$ cat config.mk
export PLATFORM = asap7
export DESIGN_NAME = fib_job_arbiter
export DESIGN_NICKNAME = d
export VERILOG_FILES = /design/src/rtl/fib_job_arbiter.sv
export SDC_FILE = /design/constraint.sdc
export NUM_CORES = 1
export LEC_CHECK = 0
export BUFFER_PORTS_ARGS = -buffer_cell BUFx4_ASAP7_75t_R
export CAP_MARGIN = 20
export CORE_UTILIZATION = 50
export CORNER = BC
export CTS_CLUSTER_SIZE = 16
export DETAILED_ROUTE_END_ITERATION = 10
export HOLD_SLACK_MARGIN = 5.0
export MAX_ROUTING_LAYER = M5
export PLACE_DENSITY_LB_ADDON = 0.3
export SLEW_MARGIN = 10
export SYNTH_ARGS = -nofsm -noshare
export SYNTH_HDL_FRONTEND = slang
export SYNTH_SLANG_ARGS = --single-unit
$ cat constraint.sdc
# times in ps, capacitances in fF
create_clock -name clk -period 200 [get_ports clk]
set_input_delay 30 -clock clk [delete_from_list [all_inputs] [get_ports clk]]
set_output_delay 30 -clock clk [all_outputs]
set_load 0.5 [all_outputs]
$ cat src/rtl/fib_job_arbiter.sv
// fib_job_arbiter: round-robin front end that shares one Fibonacci sequencer among NREQ clients.
// Optional macro FIB_TIMEOUT_EN adds a TIMEOUT_CYC watchdog on RUN that returns an error response.
module fib_job_arbiter #(
    parameter int NREQ        = 2,
    parameter int CNT_W       = 8,
    parameter int RES_W       = 16,
    parameter int TIMEOUT_CYC = 1024
) (
    input  logic                  clk,
    input  logic                  rst,
    input  logic [NREQ-1:0]       req_valid,
    input  logic [NREQ*CNT_W-1:0] req_count,
    output logic [NREQ-1:0]       req_ready,
    output logic [NREQ-1:0]       rsp_valid,
    input  logic [NREQ-1:0]       rsp_ready,
    output logic [RES_W-1:0]      rsp_result,
    output logic                  rsp_err,
    output logic                  busy,
    output logic                  dp_start,
    output logic [CNT_W-1:0]      dp_count,
    input  logic                  dp_done,
    input  logic [RES_W-1:0]      dp_result
);
    // state | meaning
    // IDLE  | no job; round-robin arbitration, grant strobed on req_ready
    // RUN   | sequencer started, waiting for dp_done (or watchdog expiry)
    // RESP  | result held on rsp_valid[id] until the owner takes it

    localparam int ID_W = $clog2(NREQ);

    if (NREQ < 2 || NREQ > 8 || TIMEOUT_CYC < 1) begin : g_bad_param
        $error("fib_job_arbiter: NREQ must be 2..8 and TIMEOUT_CYC >= 1");
    end

    typedef enum logic [1:0] {IDLE, RUN, RESP} state_t;

    state_t          state;
    state_t          state_nxt;
    logic [ID_W-1:0] ptr;
    logic [ID_W-1:0] id;
    logic [ID_W-1:0] idx;
    logic [ID_W-1:0] winner;
    logic            win_found;
    logic [CNT_W-1:0] cnt_sel;
    logic            first_run;
    logic            done_ok;
    logic            expired;

    // Search starts one past the last served requester, so nobody waits more than NREQ-1 jobs.
    always_comb begin
        winner    = '0;
        win_found = 1'b0;
        idx       = '0;
        for (int off = 1; off <= NREQ; off++) begin
            idx = ID_W'((int'(ptr) + off) % NREQ);
            if (!win_found && req_valid[idx]) begin
                winner    = idx;
                win_found = 1'b1;
            end
        end
    end

    assign cnt_sel = req_count[winner*CNT_W +: CNT_W];
    assign done_ok = dp_done && !first_run;

`ifdef FIB_TIMEOUT_EN
    localparam int TMR_W = $clog2(TIMEOUT_CYC + 1);

    logic [TMR_W-1:0] tmr;
    logic             err_q;

    assign expired = (tmr == '0);
    assign rsp_err = err_q;

    // Down-counter loaded on accept; terminal count in a RUN cycle means TIMEOUT_CYC cycles elapsed.
    always_ff @(posedge clk) begin
        if (rst) begin
            tmr   <= '0;
            err_q <= 1'b0;
        end else if (state == IDLE && win_found) begin
            tmr   <= TMR_W'(TIMEOUT_CYC - 1);
            err_q <= 1'b0;
        end else if (state == RUN) begin
            if (!done_ok && expired) begin
                err_q <= 1'b1;
            end else if (!expired) begin
                tmr <= tmr - 1'b1;
            end
        end
    end
`else
    assign expired = 1'b0;
    assign rsp_err = 1'b0;
`endif

    always_ff @(posedge clk) begin
        if (rst) begin
            state <= IDLE;
        end else begin
            state <= state_nxt;
        end
    end

    always_comb begin
        state_nxt = state;
        unique case (state)
            IDLE:    if (win_found) state_nxt = (cnt_sel == '0) ? RESP : RUN;
            RUN:     if (done_ok || expired) state_nxt = RESP;
            RESP:    if (rsp_ready[id]) state_nxt = IDLE;
            default: state_nxt = IDLE;
        endcase
    end

    always_comb begin
        req_ready = '0;
        rsp_valid = '0;
        busy      = (state != IDLE);
        if (state == IDLE && win_found && !rst) req_ready[winner] = 1'b1;
        if (state == RESP) rsp_valid[id] = 1'b1;
    end

    // A zero count never starts the sequencer; the job goes straight to RESP with a zero result.
    always_ff @(posedge clk) begin
        if (rst) begin
            ptr        <= ID_W'(NREQ - 1);
            id         <= '0;
            first_run  <= 1'b0;
            dp_start   <= 1'b0;
            dp_count   <= '0;
            rsp_result <= '0;
        end else begin
            first_run <= 1'b0;
            unique case (state)
                IDLE: begin
                    if (win_found) begin
                        id         <= winner;
                        dp_count   <= cnt_sel;
                        dp_start   <= (cnt_sel != '0);
                        first_run  <= 1'b1;
                        rsp_result <= '0;
                    end
                end
                RUN: begin
                    if (done_ok) begin
                        rsp_result <= dp_result;
                        dp_start   <= 1'b0;
                    end else if (expired) begin
                        rsp_result <= '0;
                        dp_start   <= 1'b0;
                    end
                end
                RESP: begin
                    if (rsp_ready[id]) ptr <= id;
                end
                default: ;
            endcase
        end
    end

endmodule

Yosys cells after proc, flatten, opt, wreduce, memory -nomap -nowiden
Index checks and enable logic that the tools add are counted.
{"block": "word_totals", "ff_bits": 30, "input_bits": 39, "wordCells": 69}
{"block": "classes", "n_addsub": 2, "magnitude_cmp": 6, "n_eq_ne": 5, "n_shift": 1, "n_mux": 28, "n_bitwise": 1, "n_reduce_logical": 19}
{"op": "16-bit two-way mux", "n": 2}
{"op": "16-bit case mux with 2 select lines", "n": 1}
{"op": "16-bit by 5-bit variable part select with 8-bit output", "n": 1}
{"op": "1-bit two-way mux", "n": 15}
{"op": "2-bit two-way mux", "n": 6}
{"op": "8-bit zero test", "n": 1}
{"op": "1-bit by 2-bit < comparator with 1-bit output (second input constant)", "n": 4}
{"op": "8-bit nonzero test", "n": 1}
{"op": "1-bit logical AND", "n": 6}
{"op": "2-bit inequality test (second input constant)", "n": 3}
{"op": "2-bit case mux with 3 select lines", "n": 1}
{"op": "3-bit AND reduction", "n": 2}
{"op": "2-bit AND reduction", "n": 2}
{"op": "2-bit nonzero test", "n": 2}
{"op": "1-bit zero test", "n": 3}
{"op": "1-bit adder (second input constant)", "n": 2}
{"op": "1-bit demux with 1-bit select", "n": 2}
{"op": "2-bit by 1-bit == test with 1-bit output (second input constant)", "n": 1}
{"op": "2-bit == test (second input constant)", "n": 1}
{"op": "1-bit greater-or-equal comparator (second input constant)", "n": 2}
{"op": "2-bit zero test", "n": 1}
{"op": "1-bit case mux with 2 select lines", "n": 1}
{"op": "2-bit OR reduction", "n": 1}
{"op": "1-bit NOT", "n": 1}

Depth between registers and ports, before layout
Gate-level depths: netlist (run 1).
{"block": "logic_depth", "word_depth": 12, "ltp_mapped": 6}

Worst setup path after synthesis (run 1)
Ideal clock, no wire load.
{"block": "synth_path", "path_kind": "reg2reg", "startpoint": "register state[0]", "endpoint": "register rsp_result[0]", "setup_ps": 15.1, "t_arrival_ps": 149.1, "required_time_ps": 184.9, "setup_slack_ps": 35.8, "stages_incl_launch_ff": 7, "n_path_buf": 2, "path_cell_list": "DFFHQNx1 BUFx6f OA211x2 AO31x2 BUFx6f NOR2x1 OA21x2"}
{"block": "synth_via", "elab_chain_cells": 3}
{"element": "start: declaration", "line_no": "37", "source": "state_t state;"}
{"element": "start signal: assignment", "line_no": "100", "source": "state <= state_nxt;"}
{"element": "2-bit by 1-bit == test with 1-bit output or 2-bit zero test (tied branches)", "line_no": "133", "source": "unique case (state)"}
{"element": "2-bit inequality test (no source line) or 2-bit nonzero test (tied branches)"}
{"element": "3-bit AND reduction (no source line)"}
{"element": "end signal: assignment", "line_no": "145", "source": "rsp_result <= dp_result;"}
{"element": "end: declaration", "line_no": "16", "source": "output logic [RES_W-1:0] rsp_result,"}
Several ways; a longest one is shown, not always the timed one.
A chain may end at the register's enable or synchronous reset.

Worst setup path in the final report (run 1)
{"block": "layout_path", "startpoint": "register state[0]", "endpoint": "output port req_ready[0]"}
{"block": "layout_via", "elab_chain_cells": 4}
{"element": "2-bit zero test", "line_no": "118", "source": "if (state == IDLE && win_found && !rst) req_ready[winner] = 1'b1;"}
{"element": "1-bit logical AND (2 in a row)", "line_no": "118"}
{"element": "2-bit two-way mux", "line_no": "118"}
{"element": "end: declaration", "line_no": "13", "source": "output logic [NREQ-1:0] req_ready,"}
No other way between the ends.

==> key figures, run 1 <==
Setup path
  • RR Startpoint: state[0]
  • Critical path class: reg -> out
  • CP endpoint kind: primary output
  • R2r setup slk: around 12 ps
  • Maximum fanout along the worst path: 4
  • Reg2Reg Depth: 5
  • Critical path required time: approximately 170 ps
  • Reg2reg end: rsp_result[4]
  • Critical Path Start Type: register
  • Crit path DAT: around 160 ps

Die
  • Die area: roughly 79 um2
  • Core Box Area: around 46 um2
  • Die height: 8.92 um
  • I/O pin total: 70
  • Standard-cell row count: 25
  • Chip width: between 8 and 9 um
  • Initial Util: around 52%

Job
  • Max-cap viol count: 0

Synthesis
  • Main flop type after synthesis: DFFHQNx1
  • Number of distinct library cells after synthesis: 24
  • Main area contributors after synthesis: DFFHQNx1, OA211x2, OA21x2
  • Seq/Total Area, Yosys: 36.6%
  • Cells after Synth: slightly below 200
  • Most frequent cell after synthesis: INVx1
  • FF+latch count, synth: 30
  • Commonest cells post-synth: INVx1, DFFHQNx1, OA211x2, OA21x2, AND4x1
  • Synth area leader: DFFHQNx1
  • Synth top area share: between 30% and 40%
  • Mapped Avg Cell Area: ~0.12 um2
  • Synthesized net count: approximately 240
  • Synth warn: 1
  • Post-synth ARST share: 0%
  • Synthesized cell area: 23.9 um2

Finish
  • Area Overhead vs Synth: 39.8%
  • FF+latch area: between 8 and 9 um2
  • # diodes: 0
  • Share of layout cells above drive strength 1: 53.8%
  • Multi-input logic area: roughly 13 um2
  • Final-stage net count: 313
  • Fill count: 263

Detailed routing
  • Vias/cell: approximately 6.2
  • Final WL: a little over 500 um
  • Residual DRC: 0
  • Top Layer Used: M5
  • DR pass1 iterations: 3
  • Wl on M2: 213 um
  • Post-route ant nets: 0
  • M4 wire len: around 53 um
  • Vias: approximately 2000
  • M3 WL: ~220 um
  • Violation count after the first detailed-routing iteration: 14
  • Post-DR wirelength/cell: approximately 1.6 um

Global route
  • First-pass GRT wire length: around 820 um
  • Largest net degree at the start of global routing: 20
  • GRT Residual Overflow: 0
  • Vias in the first global route: approximately 1900
  • Aggregate global-route resource usage: between 10% and 20%

STA
  • Skew final: approximately 3.0 ps
  • RSZ-0062 raised after global routing: false
  • Fraction of the cycle the final worst path needs: just under 100%
  • Slew margin rel.: about four fifths
  • Fin crit period: just under 200 ps
  • Worst-Margin Slew: between 70 and 80 ps
  • Max Fclk: 5.19 GHz
  • Final hold slack: between 10 and 15 ps
  • Setup violations, final: 0
  • Final Hold Fails: 0
  • Setup TNS Final: 0 ps
  • Max-slew violations: 0

Min path
  • Hold WC Path Type: in -> reg
  • Hold path cells: 2
  • Min-delay src: rst
  • Sink of the worst hold path: ptr

CTS
  • H-tree depth: 2
  • Worst-path clk slew: approximately 22 ps
  • CTS Root Buffer Type: BUFx2
  • CTS tree: built
  • Worst-skew pair later-pin latency: roughly 37 ps
  • Clock Sinks: 30
  • Num CTS Buffers: 5
  • Clock Path Buffers: 2

Power
  • Peak VDD IR: 0.00548 V
  • Leak: 21.7 nW
  • PwrDens: 22800 nW/um2
  • Sw Pwr: between 200 and 250 uW
  • Clock network power share: ~22%
  • Combinational share of power: around two fifths
  • Reg power frac: 38.0%
  • Sw Share: 30.0%
  • Internal: around 530 uW

Status
  • Run status: complete, no violations

Placement
  • IO buf count: around 70
  • Final GP Congestion: ~0.54
  • Placed wire-length estimate: about 390 um
==> layout make-up <==
cell class | count | area share (%)
tap | 50 | 4.36
multi-input combinational | 119 | 37.5
timing repair buffer | 84 | 25.1
clock buffer | 8 | 2.35
tie | 1 | 0.131
inverter | 33 | 4.32
sequential | 30 | 26.2
==> metrics by stage <==
step           util [%]  setup WS [ps]  area, um2  total power, mW  std cells
2_1_floorplan         -           35.8       23.9            0.498        198
3_3_place_gp       68.3           20.6       31.6            0.576        307
3_5_place_dp       68.3           18.1       31.6            0.578        307
4_1_cts            70.4          0.897       32.6            0.741        317
5_1_grt            72.2           3.63       33.4            0.782        325
6_report           72.2           7.43       33.4            0.762        325
==> worst max-delay path by stage <==
stage | from | endpoint | slack (ps) | cells past startpoint
finish | state[0] | req_ready[0] | 7 | 4
global route | state[0] | req_ready[1] | 4 | 5
CTS | state[0] | req_ready[1] | 0.9 | 5
detailed placement | req_valid[1] | rsp_result[6] | 18 | 5
global placement | req_valid[1] | rsp_result[9] | 21 | 5
floorplan | state[0] | rsp_result[0] | 36 | 6
==> routing by layer <==
metal	track usage [%]	up-vias
M1	-	828
M2	18.7	1035
M3	14.7	134
M4	2.89	32
M5	3.19	0
M6	-	0
M7	-	-
==> power by group through the flow <==
stage	registers, mW	logic [mW]	clock network [mW]
finish	0.290	0.306	0.166
global route	0.291	0.318	0.173
CTS	0.294	0.281	0.166
detailed placement	0.302	0.276	0
global placement	0.302	0.274	0
floorplan	0.296	0.203	0
==> placed cells by master, fill, tap and decap left out, drive strengths merged <==
cell,n
NAND2,5
BUF,92
OA21,18
NOR2,16
OR4,4
AO31,2
AND3,3
OA211,19
AND2,4
OR2,8
AO21,10
OAI21,2
TIELO,1
OA31,1
NOR3,2
AO211,1
OR3,6
AO33,1
DFFHQN,30
AND4,17
INV,33
==> state kept, by name (all words and copies together), names as in the netlist <==
name and count:
dp_count 8, id 1, state 2, rsp_result 16, first_run 1, ptr 1
dp_start 1
==> repair_timing <==
item	4_1_cts	5_1_grt
hold endpoints to repair	0	0
hold buffers	0	0
cloned	1	0
gates resized for setup	1	3
setup endpoints to repair	2	2
setup buffers	1	8
pin swaps	1	2
==> logic make-up (layout without fill, tap and decap cells) <==
logic type	Yosys count	after routing	synth area share (%)
compound gates	54	54	26.0
buf+inv	48	125	11.3
flops	30	30	36.6
other cells	1	1	0.183
simple gates	65	65	25.9
==> worst max-delay path, cell delays in order (launching register included) <==
cell and delay [ps]:
DFFHQNx1 47, OA211x2 36, AND2x4 17, AND2x4 14
BUFx4f 11
Note: power is estimated with default switching activity, not from simulation.
==> inputs of run 2 (changes only) <==
--- a/config.mk
+++ b/config.mk
@@ -7,12 +7,11 @@
 export LEC_CHECK = 0
 export BUFFER_PORTS_ARGS = -buffer_cell BUFx4_ASAP7_75t_R
 export CAP_MARGIN = 20
-export CORE_UTILIZATION = 50
+export CORE_UTILIZATION = 45
 export CORNER = BC
 export CTS_CLUSTER_SIZE = 16
 export DETAILED_ROUTE_END_ITERATION = 10
 export HOLD_SLACK_MARGIN = 5.0
-export MAX_ROUTING_LAYER = M5
 export PLACE_DENSITY_LB_ADDON = 0.3
 export SLEW_MARGIN = 10
 export SYNTH_ARGS = -nofsm -noshare
==> constraint.sdc (replaced) <==
# times in ps, capacitances in fF
create_clock -name clk -period 159 [get_ports clk]
set_input_delay 23.85 -clock clk [delete_from_list [all_inputs] [get_ports clk]]
set_output_delay 23.85 -clock clk [all_outputs]
set_load 0.5 [all_outputs]
==> run 2 against run 1 <==
  * Clock power is 27% higher
  * Largest cell class unchanged
  * The flow now finishes with violations (negative setup slack)
  * Non-clock buffer count rose by 17
  * Design area grew 9.5%
  * Critical path type unchanged
  * Die area up 8.6%
==> key figures, run 2 (synthesis gave the netlist of run 1 again) <==
Min path
  • Min-delay src: dp_result[3]
  • Hold WC Path Type: in -> reg
  • Hold path cells: 3 (+1)
  • Sink of the worst hold path: rsp_result[3]

Placement
  • DP Area: 32.6 um2 (+3.0%)
  • Final GP Congestion: 0.495 (-8.6%)
  • DP Worst Slack: -3.02 ps (-21.1 ps)
  • IO buf count: 68 (unchanged)
  • Dpl cells: 318 (+3.6%)
  • Placed wire-length estimate: 406 um (+5.0%)

Die
  • Chip width: 9.29 um (+4.2%)
  • Initial Util: 47.1% (-4.6 points)
  • I/O pin total: 70 (unchanged)
  • Core Box Area: 50.8 um2 (+9.7%)
  • Die height: 9.29 um (+4.2%)
  • Die area: 86.3 um2 (+8.6%)
  • Standard-cell row count: 26 (+4.0%)

Setup path
  • R2r setup slk: -20 ps (-32 ps)
  • CP endpoint kind: primary output
  • Reg2reg end: rsp_result[9]
  • Critical path required time: 135 ps (-35 ps)
  • Reg2Reg Depth: 7 (+2)
  • CP max stage delay: 46 ps (about the same)
  • Crit path DAT: 158 ps (-4 ps)
  • Critical path's most frequent cell: AND2x4
  • Critical path class: reg -> out
  • Maximum fanout along the worst path: 3 (-1)
  • Slowest cell on crit path: DFFHQNx1
  • RR Startpoint: state[1]
  • Critical Path Start Type: register
  • CP cell instances: OA211x2, AND2x4, AND2x4, BUFx6f

Detailed routing
  • Post-route ant nets: 0 (unchanged)
  • Residual DRC: 0 (unchanged)
  • Violation count after the first detailed-routing iteration: 53 (+39)
  • Final WL: 572 um (+12%)
  • Vias/cell: 6.06 (-2.9%)
  • Post-DR wirelength/cell: 1.66 um (+5.5%)
  • DR pass1 iterations: 3 (unchanged)
  • Vias: 2085 (+2.8%)

Finish
  • Area Overhead vs Synth: 53.1%
  • Non-filler cells, final: 344 (+5.8%)
  • Final-stage net count: 330 (+5.4%)
  • Multi-input logic area: 13.4 um2 (+7.0%)
  • Largest registers: rsp_result x16, dp_count x8, state x2
  • Leading cell types in the layout, fill and taps excluded: BUFx4, INVx1, DFFHQNx1
  • Commonest non-fill, non-tap cell in the layout: BUFx4
  • FF+latch area: 8.75 um2 (-0.17%)
  • Fill count: 244 (-7.2%)
  • Share of layout cells above drive strength 1: 62.0% (+8.2 points)
  • Fin area: 36.6 um2 (+9.5%)
  • Util after Layout: 72.0% (-0.18 points)
  • Max reg flops: 16 (unchanged)
  • # diodes: 0 (unchanged)
  • Largest Register: rsp_result

STA
  • Slew margin rel.: 86.1% (+8.0 points)
  • Max-slew violations: 0 (unchanged)
  • Final Hold Fails: 0 (unchanged)
  • Worst-Margin Slew: 44.6 ps (-25.5 ps)
  • Fin crit period: between 150 and 200 ps
  • Fraction of the cycle the final worst path needs: 115%
  • Skew final: 3.35 ps (+0.335 ps)
  • Setup TNS Final: -397 ps (-397 ps)
  • Setup violations, final: 29 (+29)
  • RSZ-0062 raised after global routing: true
  • Final setup margin: -23.3 ps (-30.8 ps)
  • Final hold slack: 15.1 ps (+2.96 ps)
  • Max Fclk: 5.48 GHz

CTS
  • Worst-skew pair later-pin latency: 38 ps (about the same)
  • CTS Root Buffer Type: BUFx2
  • CTS tree: built
  • Clock Sinks: 30 (unchanged)
  • Clock Path Buffers: 2 (unchanged)
  • Num CTS Buffers: 5 (unchanged)
  • Worst-path clk slew: 23 ps (about the same)
  • H-tree depth: 2 (unchanged)

Global route
  • Aggregate global-route resource usage: 8.19% (-2.3 points)
  • First-pass GRT wire length: 910 um (+11%)
  • Vias in the first global route: 2032 (+6.7%)
  • Largest net degree at the start of global routing: 19 (-5.0%)
  • GRT Residual Overflow: 0 (unchanged)

Power
  • PwrDens: 29300 nW/um2 (+28%)
  • Clock network power share: 19.7% (-2.1 points)
  • Sw Pwr: 333 uW (+46%)
  • Combinational share of power: 46.3% (+6.1 points)
  • Sw Share: 31.1% (+1.1 points)
  • Internal: 738 uW (+38%)
  • Peak VDD IR: 0.00675 V (+23%)
  • Leak: 24.3 nW (+12%)
  • Final Power: 1.07 mW (+41%)
  • Reg power frac: 34.0% (-4.0 points)

Status
  • Run status: finished, violations left
  • Failing checks: negative setup slack

Job
  • Max-cap viol count: 0 (unchanged)
## run 2: changes by cell type in the layout (fill, tap and decap cells not counted), sizes merged
cell	delta
BUF	+17
## run 2: worst max path at each step
stage,start,slack (ps),endpoint
2_1_floorplan,state[1],-5,rsp_result[0]
3_3_place_gp,state[1],-2,rsp_result[12]
3_5_place_dp,state[1],-3,rsp_result[12]
4_1_cts,state[1],-20,req_ready[0]
5_1_grt,state[1],-29,req_ready[0]
6_report,state[1],-23,req_ready[0]
## run 2: layer usage
layer | vias up | wire length, um | GRT usage, %
M7 | - | 0 | 0
M6 | 0 | 0 | 0
M5 | 0 | 35 | 4.41
M4 | 36 | 59 | 3.52
M3 | 127 | 260 | 14.7
M2 | 1060 | 217 | 17.7
M1 | 862 | - | -
## run 2: repair_timing
item,4_1_cts,5_1_grt
pin swaps,4,9
gates resized for setup,18,25
gates cloned,2,1
setup buffers,12,4
endpoints found under the hold margin,1,0
setup endpoints to repair,12,26
hold buffers,1,0
## run 2: power by group through the flow
| stage | combinational [mW] | sequential [mW] | clock (mW) |
|---|---|---|---|
| floorplan | 0.256 | 0.372 | 0 |
| global placement | 0.377 | 0.373 | 0 |
| detailed placement | 0.379 | 0.373 | 0 |
| CTS | 0.445 | 0.362 | 0.210 |
| global route | 0.514 | 0.366 | 0.222 |
| finish | 0.496 | 0.365 | 0.211 |
## run 2: final cells by class
cell class	instances	area share, %
tie cells	1	0.120
repair buffers	101	28.9
multi-input cells	119	36.7
well taps	52	4.14
clock buffers	8	2.15
inverters	33	4.14
flip-flops and latches	30	23.9
## run 2: critical path: cells and delay by family (launching register included)
family	cells	cell delay (ps)
AO/OA/AOI/OAI	1	34
buffers and inverters	1	11
flip-flops	1	46
AND/OR/NAND/NOR	2	29
==> inputs of run 3 (changes only) <==
--- a/config.mk
+++ b/config.mk
@@ -5,10 +5,14 @@
 export SDC_FILE = /design/constraint.sdc
 export NUM_CORES = 1
 export LEC_CHECK = 0
+export ABC_AREA = 1
 export BUFFER_PORTS_ARGS = -buffer_cell BUFx4_ASAP7_75t_R
 export CAP_MARGIN = 20
-export CORE_UTILIZATION = 45
+export CELL_PAD_IN_SITES_DETAIL_PLACEMENT = 0
+export CELL_PAD_IN_SITES_GLOBAL_PLACEMENT = 1
+export CORE_UTILIZATION = 35
 export CORNER = BC
+export CTS_BUF_LIST = BUFx4_ASAP7_75t_R
 export CTS_CLUSTER_SIZE = 16
 export DETAILED_ROUTE_END_ITERATION = 10
 export HOLD_SLACK_MARGIN = 5.0
==> run 3 against run 2 <==
  * The flow still finishes with violations (negative setup slack)
  * Worst setup slack gained 2.7 ps
  * Power up 26%
  * Largest cell class unchanged
  * Clock skew is 2.0 ps lower
  * Synthesized area is 12% higher
  * Worst hold slack got worse by 7.3 ps
  * Synthesized cell count rose by 26%
  * Count of clock-buffer cells in the layout is 2 lower
  * Sequential share of layout area is 2.9 points lower
  * Critical path depth increased by 1
  * Combinational power is 47% higher
  * Highest routed layer unchanged
  * Wire length increased by 5.8%
  * Sequential power up 18%
==> key figures, run 3 <==
STA
  • Final setup margin: -20.7 ps (+2.66 ps)
  • Setup TNS Final: -257 ps (+140 ps)
  • Fraction of the cycle the final worst path needs: 113% (-1.7 points)
  • Skew final: 1.38 ps (-1.97 ps)
  • Setup violations, final: 24 (-17%)
  • Fin crit period: 180 ps (-2.66 ps)
  • Final Hold Fails: 0 (unchanged)
  • Worst-Margin Slew: 45.6 ps (+0.986 ps)
  • Max-slew violations: 0 (unchanged)
  • Final hold slack: 7.81 ps (-7.32 ps)
  • Slew margin rel.: 85.7% (-0.31 points)
  • RSZ-0062 raised after global routing: true
  • Max Fclk: 5.57 GHz (+1.5%)

Synthesis
  • Main area contributors after synthesis: DFFHQNx1, NAND2x1, INVx1
  • Mapped Avg Cell Area: 0.107 um2 (-11%)
  • FF+latch count, synth: 30 (unchanged)
  • Synth area leader: DFFHQNx1
  • Synthesized net count: 289 (+22%)
  • Most frequent cell after synthesis: NAND2x1
  • Synthesized cell area: 26.9 um2 (+12%)
  • Cells after Synth: 250 (+26%)
  • Synth top area share: 32.6% (-4.0 points)
  • Commonest cells post-synth: NAND2x1, INVx1, DFFHQNx1, AND3x1, AO21x1
  • Number of distinct library cells after synthesis: 22 (-8.3%)
  • Main flop type after synthesis: DFFHQNx1
  • Synth warn: 1 (unchanged)
  • Post-synth ARST share: 0% (unchanged)
  • Seq/Total Area, Yosys: 32.6% (-4.0 points)

Global route
  • Largest net degree at the start of global routing: 17 (-2)
  • GRT Residual Overflow: 0 (unchanged)
  • Vias in the first global route: 2236 (+10%)
  • Aggregate global-route resource usage: 6.78% (-1.4 points)
  • First-pass GRT wire length: 994 um (+9.2%)

CTS
  • Worst-skew pair later-pin latency: 40 ps (+2 ps)
  • CTS tree: built
  • Clock Sinks: 30 (unchanged)
  • Worst-path clk slew: 14 ps (-9 ps)
  • CTS Root Buffer Type: BUFx4
  • Num CTS Buffers: 5 (unchanged)
  • Clock Path Buffers: 2 (unchanged)
  • H-tree depth: 2 (unchanged)

Min path
  • Hold WC Path Type: in -> reg

Finish
  • Leading cell types in the layout, fill and taps excluded: NAND2x1, BUFx4, INVx1
  • Area Overhead vs Synth: 55.2%
  • Max reg flops: 16 (unchanged)
  • Fill count: 447 (+83%)
  • Share of layout cells above drive strength 1: 44.6% (-17 points)
  • Largest registers: rsp_result x16, dp_count x8, state x2
  • Final-stage net count: 406 (+23%)
  • Commonest non-fill, non-tap cell in the layout: NAND2x1
  • Util after Layout: 55.5% (-17 points)
  • # diodes: 0 (unchanged)
  • Largest Register: rsp_result

Power
  • Final Power: 1.35 mW (+26%)
  • Peak VDD IR: 0.00682 V (+1.0%)
  • PwrDens: 32500 nW/um2 (+11%)
  • Leak: 28.3 nW (+16%)

Detailed routing
  • M4 wire len: 71 um (+20%)
  • Wl on M2: 233 um (+7.4%)
  • Violation count after the first detailed-routing iteration: 26 (-51%)
  • M3 WL: 271 um (+4.2%)
  • Vias: 2204 (+5.7%)
  • Post-DR wirelength/cell: 1.40 um (-16%)
  • Vias/cell: 5.10 (-16%)
  • Residual DRC: 0 (unchanged)
  • Final WL: 605 um (+5.8%)
  • DR pass1 iterations: 2 (-1)
  • Post-route ant nets: 0 (unchanged)

Placement
  • IO buf count: 68 (unchanged)
  • DP Worst Slack: -8.41 ps (-5.39 ps)
  • Placed wire-length estimate: 452 um (+12%)
  • Final GP Congestion: 0.498 (+0.67%)

Setup path
  • CP endpoint kind: primary output
  • CP endpoint: req_ready[1]
  • Maximum fanout along the worst path: 3 (unchanged)
  • Critical Path Start Type: register
  • Critical path class: reg -> out
  • Reg2reg end: rsp_result[9]
  • Critical path required time: 135 ps (about the same)
  • RR Startpoint: state[1]
  • Critical Path Source: state[1]
  • Reg2Reg Depth: 7 (unchanged)
  • Crit path DAT: 156 ps (-3 ps)
  • R2r setup slk: -13 ps (+7 ps)

Status
  • Run status: finished, violations left
  • Failing checks: negative setup slack

Job
  • Max-cap viol count: 0 (unchanged)

Die
  • Chip width: 10.8 um (+16%)
  • Die height: 10.8 um (+16%)
  • Core Box Area: 75.1 um2 (+48%)
  • Initial Util: 35.8% (-11 points)
  • Standard-cell row count: 32 (+23%)
  • I/O pin total: 70 (unchanged)
  • Die area: 116 um2 (+34%)
==> run 3: cell count changes after synthesis, sizes merged, moves of 17 or more <==
cell   previous run  this run
OA211            19         0
NAND2             5        77
INV              33        52
AND4             17         0
AND3              3        20
==> run 3: worst min path at each step <==
| stage | from | endpoint | slack [ps] | depth (start not counted) |
|---|---|---|---|---|
| floorplan | rst | ptr | 28 | 1 |
| global placement | rsp_result[13] | rsp_result[13] | 45 | 2 |
| detailed placement | rsp_result[3] | rsp_result[3] | 45 | 2 |
| CTS | rst | ptr | 5 | 2 |
| global route | rsp_ready[1] | ptr | 7 | 2 |
| finish | rsp_ready[1] | ptr | 8 | 2 |
==> run 3: layout make-up <==
class	count	area, um2	area share [%]
inverter	52	2.35	5.63
tap	64	1.87	4.47
clock buffer	6	0.612	1.47
timing repair buffer	121	13.1	31.4
clock inverter	2	0.117	0.280
tie	1	0.0437	0.105
multi-input combinational	156	14.9	35.6
sequential	30	8.78	21.0
==> run 3: layer usage <==
metal / GRT usage, % / share of wire (%) / vias up
M7: 0 / 0 / -
M6: 0 / 0 / 0
M5: 2.27 / 4.8 / 0
M4: 3.66 / 12 / 29
M3: 12.8 / 45 / 104
M2: 14.6 / 39 / 1088
M1: - / - / 983
==> run 3: power by group <==
group	total (mW)	switching [mW]	internal, mW
Combinational	0.729	0.287	0.442
Sequential	0.430	0.0373	0.392
Clock	0.196	0.102	0.0940
Total	1.35	0.427	0.928
==> run 3: kinds of logic after synthesis <==
family,synth area share [%]
other,0.163
AO/OA/AOI/OAI,15.6
flip-flops,32.6
buffers and inverters,12.4
AND/OR/NAND/NOR,39.2
==> run 3: metrics by stage <==
stage	cells	instance area (um2)
5_1_grt	432	41.7
2_1_floorplan	250	26.9
6_report	432	41.7
3_3_place_gp	400	37.4
3_5_place_dp	400	37.4
4_1_cts	428	41.0
==> run 3: critical path, stage by stage (launching register included) <==
cell	delay, ps
DFFHQNx2	49
NAND2x2	11
BUFx6f	15
INVx2	5
AND3x1	21
BUFx4f	15
==> run 3: repair_timing <==
| item | 4_1_cts | 5_1_grt |
|---|---|---|
| hold buffers | 0 | 1 |
| gates resized for setup | 29 | 9 |
| pin swaps | 8 | 10 |
| setup endpoints to repair | 10 | 32 |
| setup buffers | 18 | 3 |
| hold endpoints to repair | 0 | 1 |
| cloned | 2 | 1 |
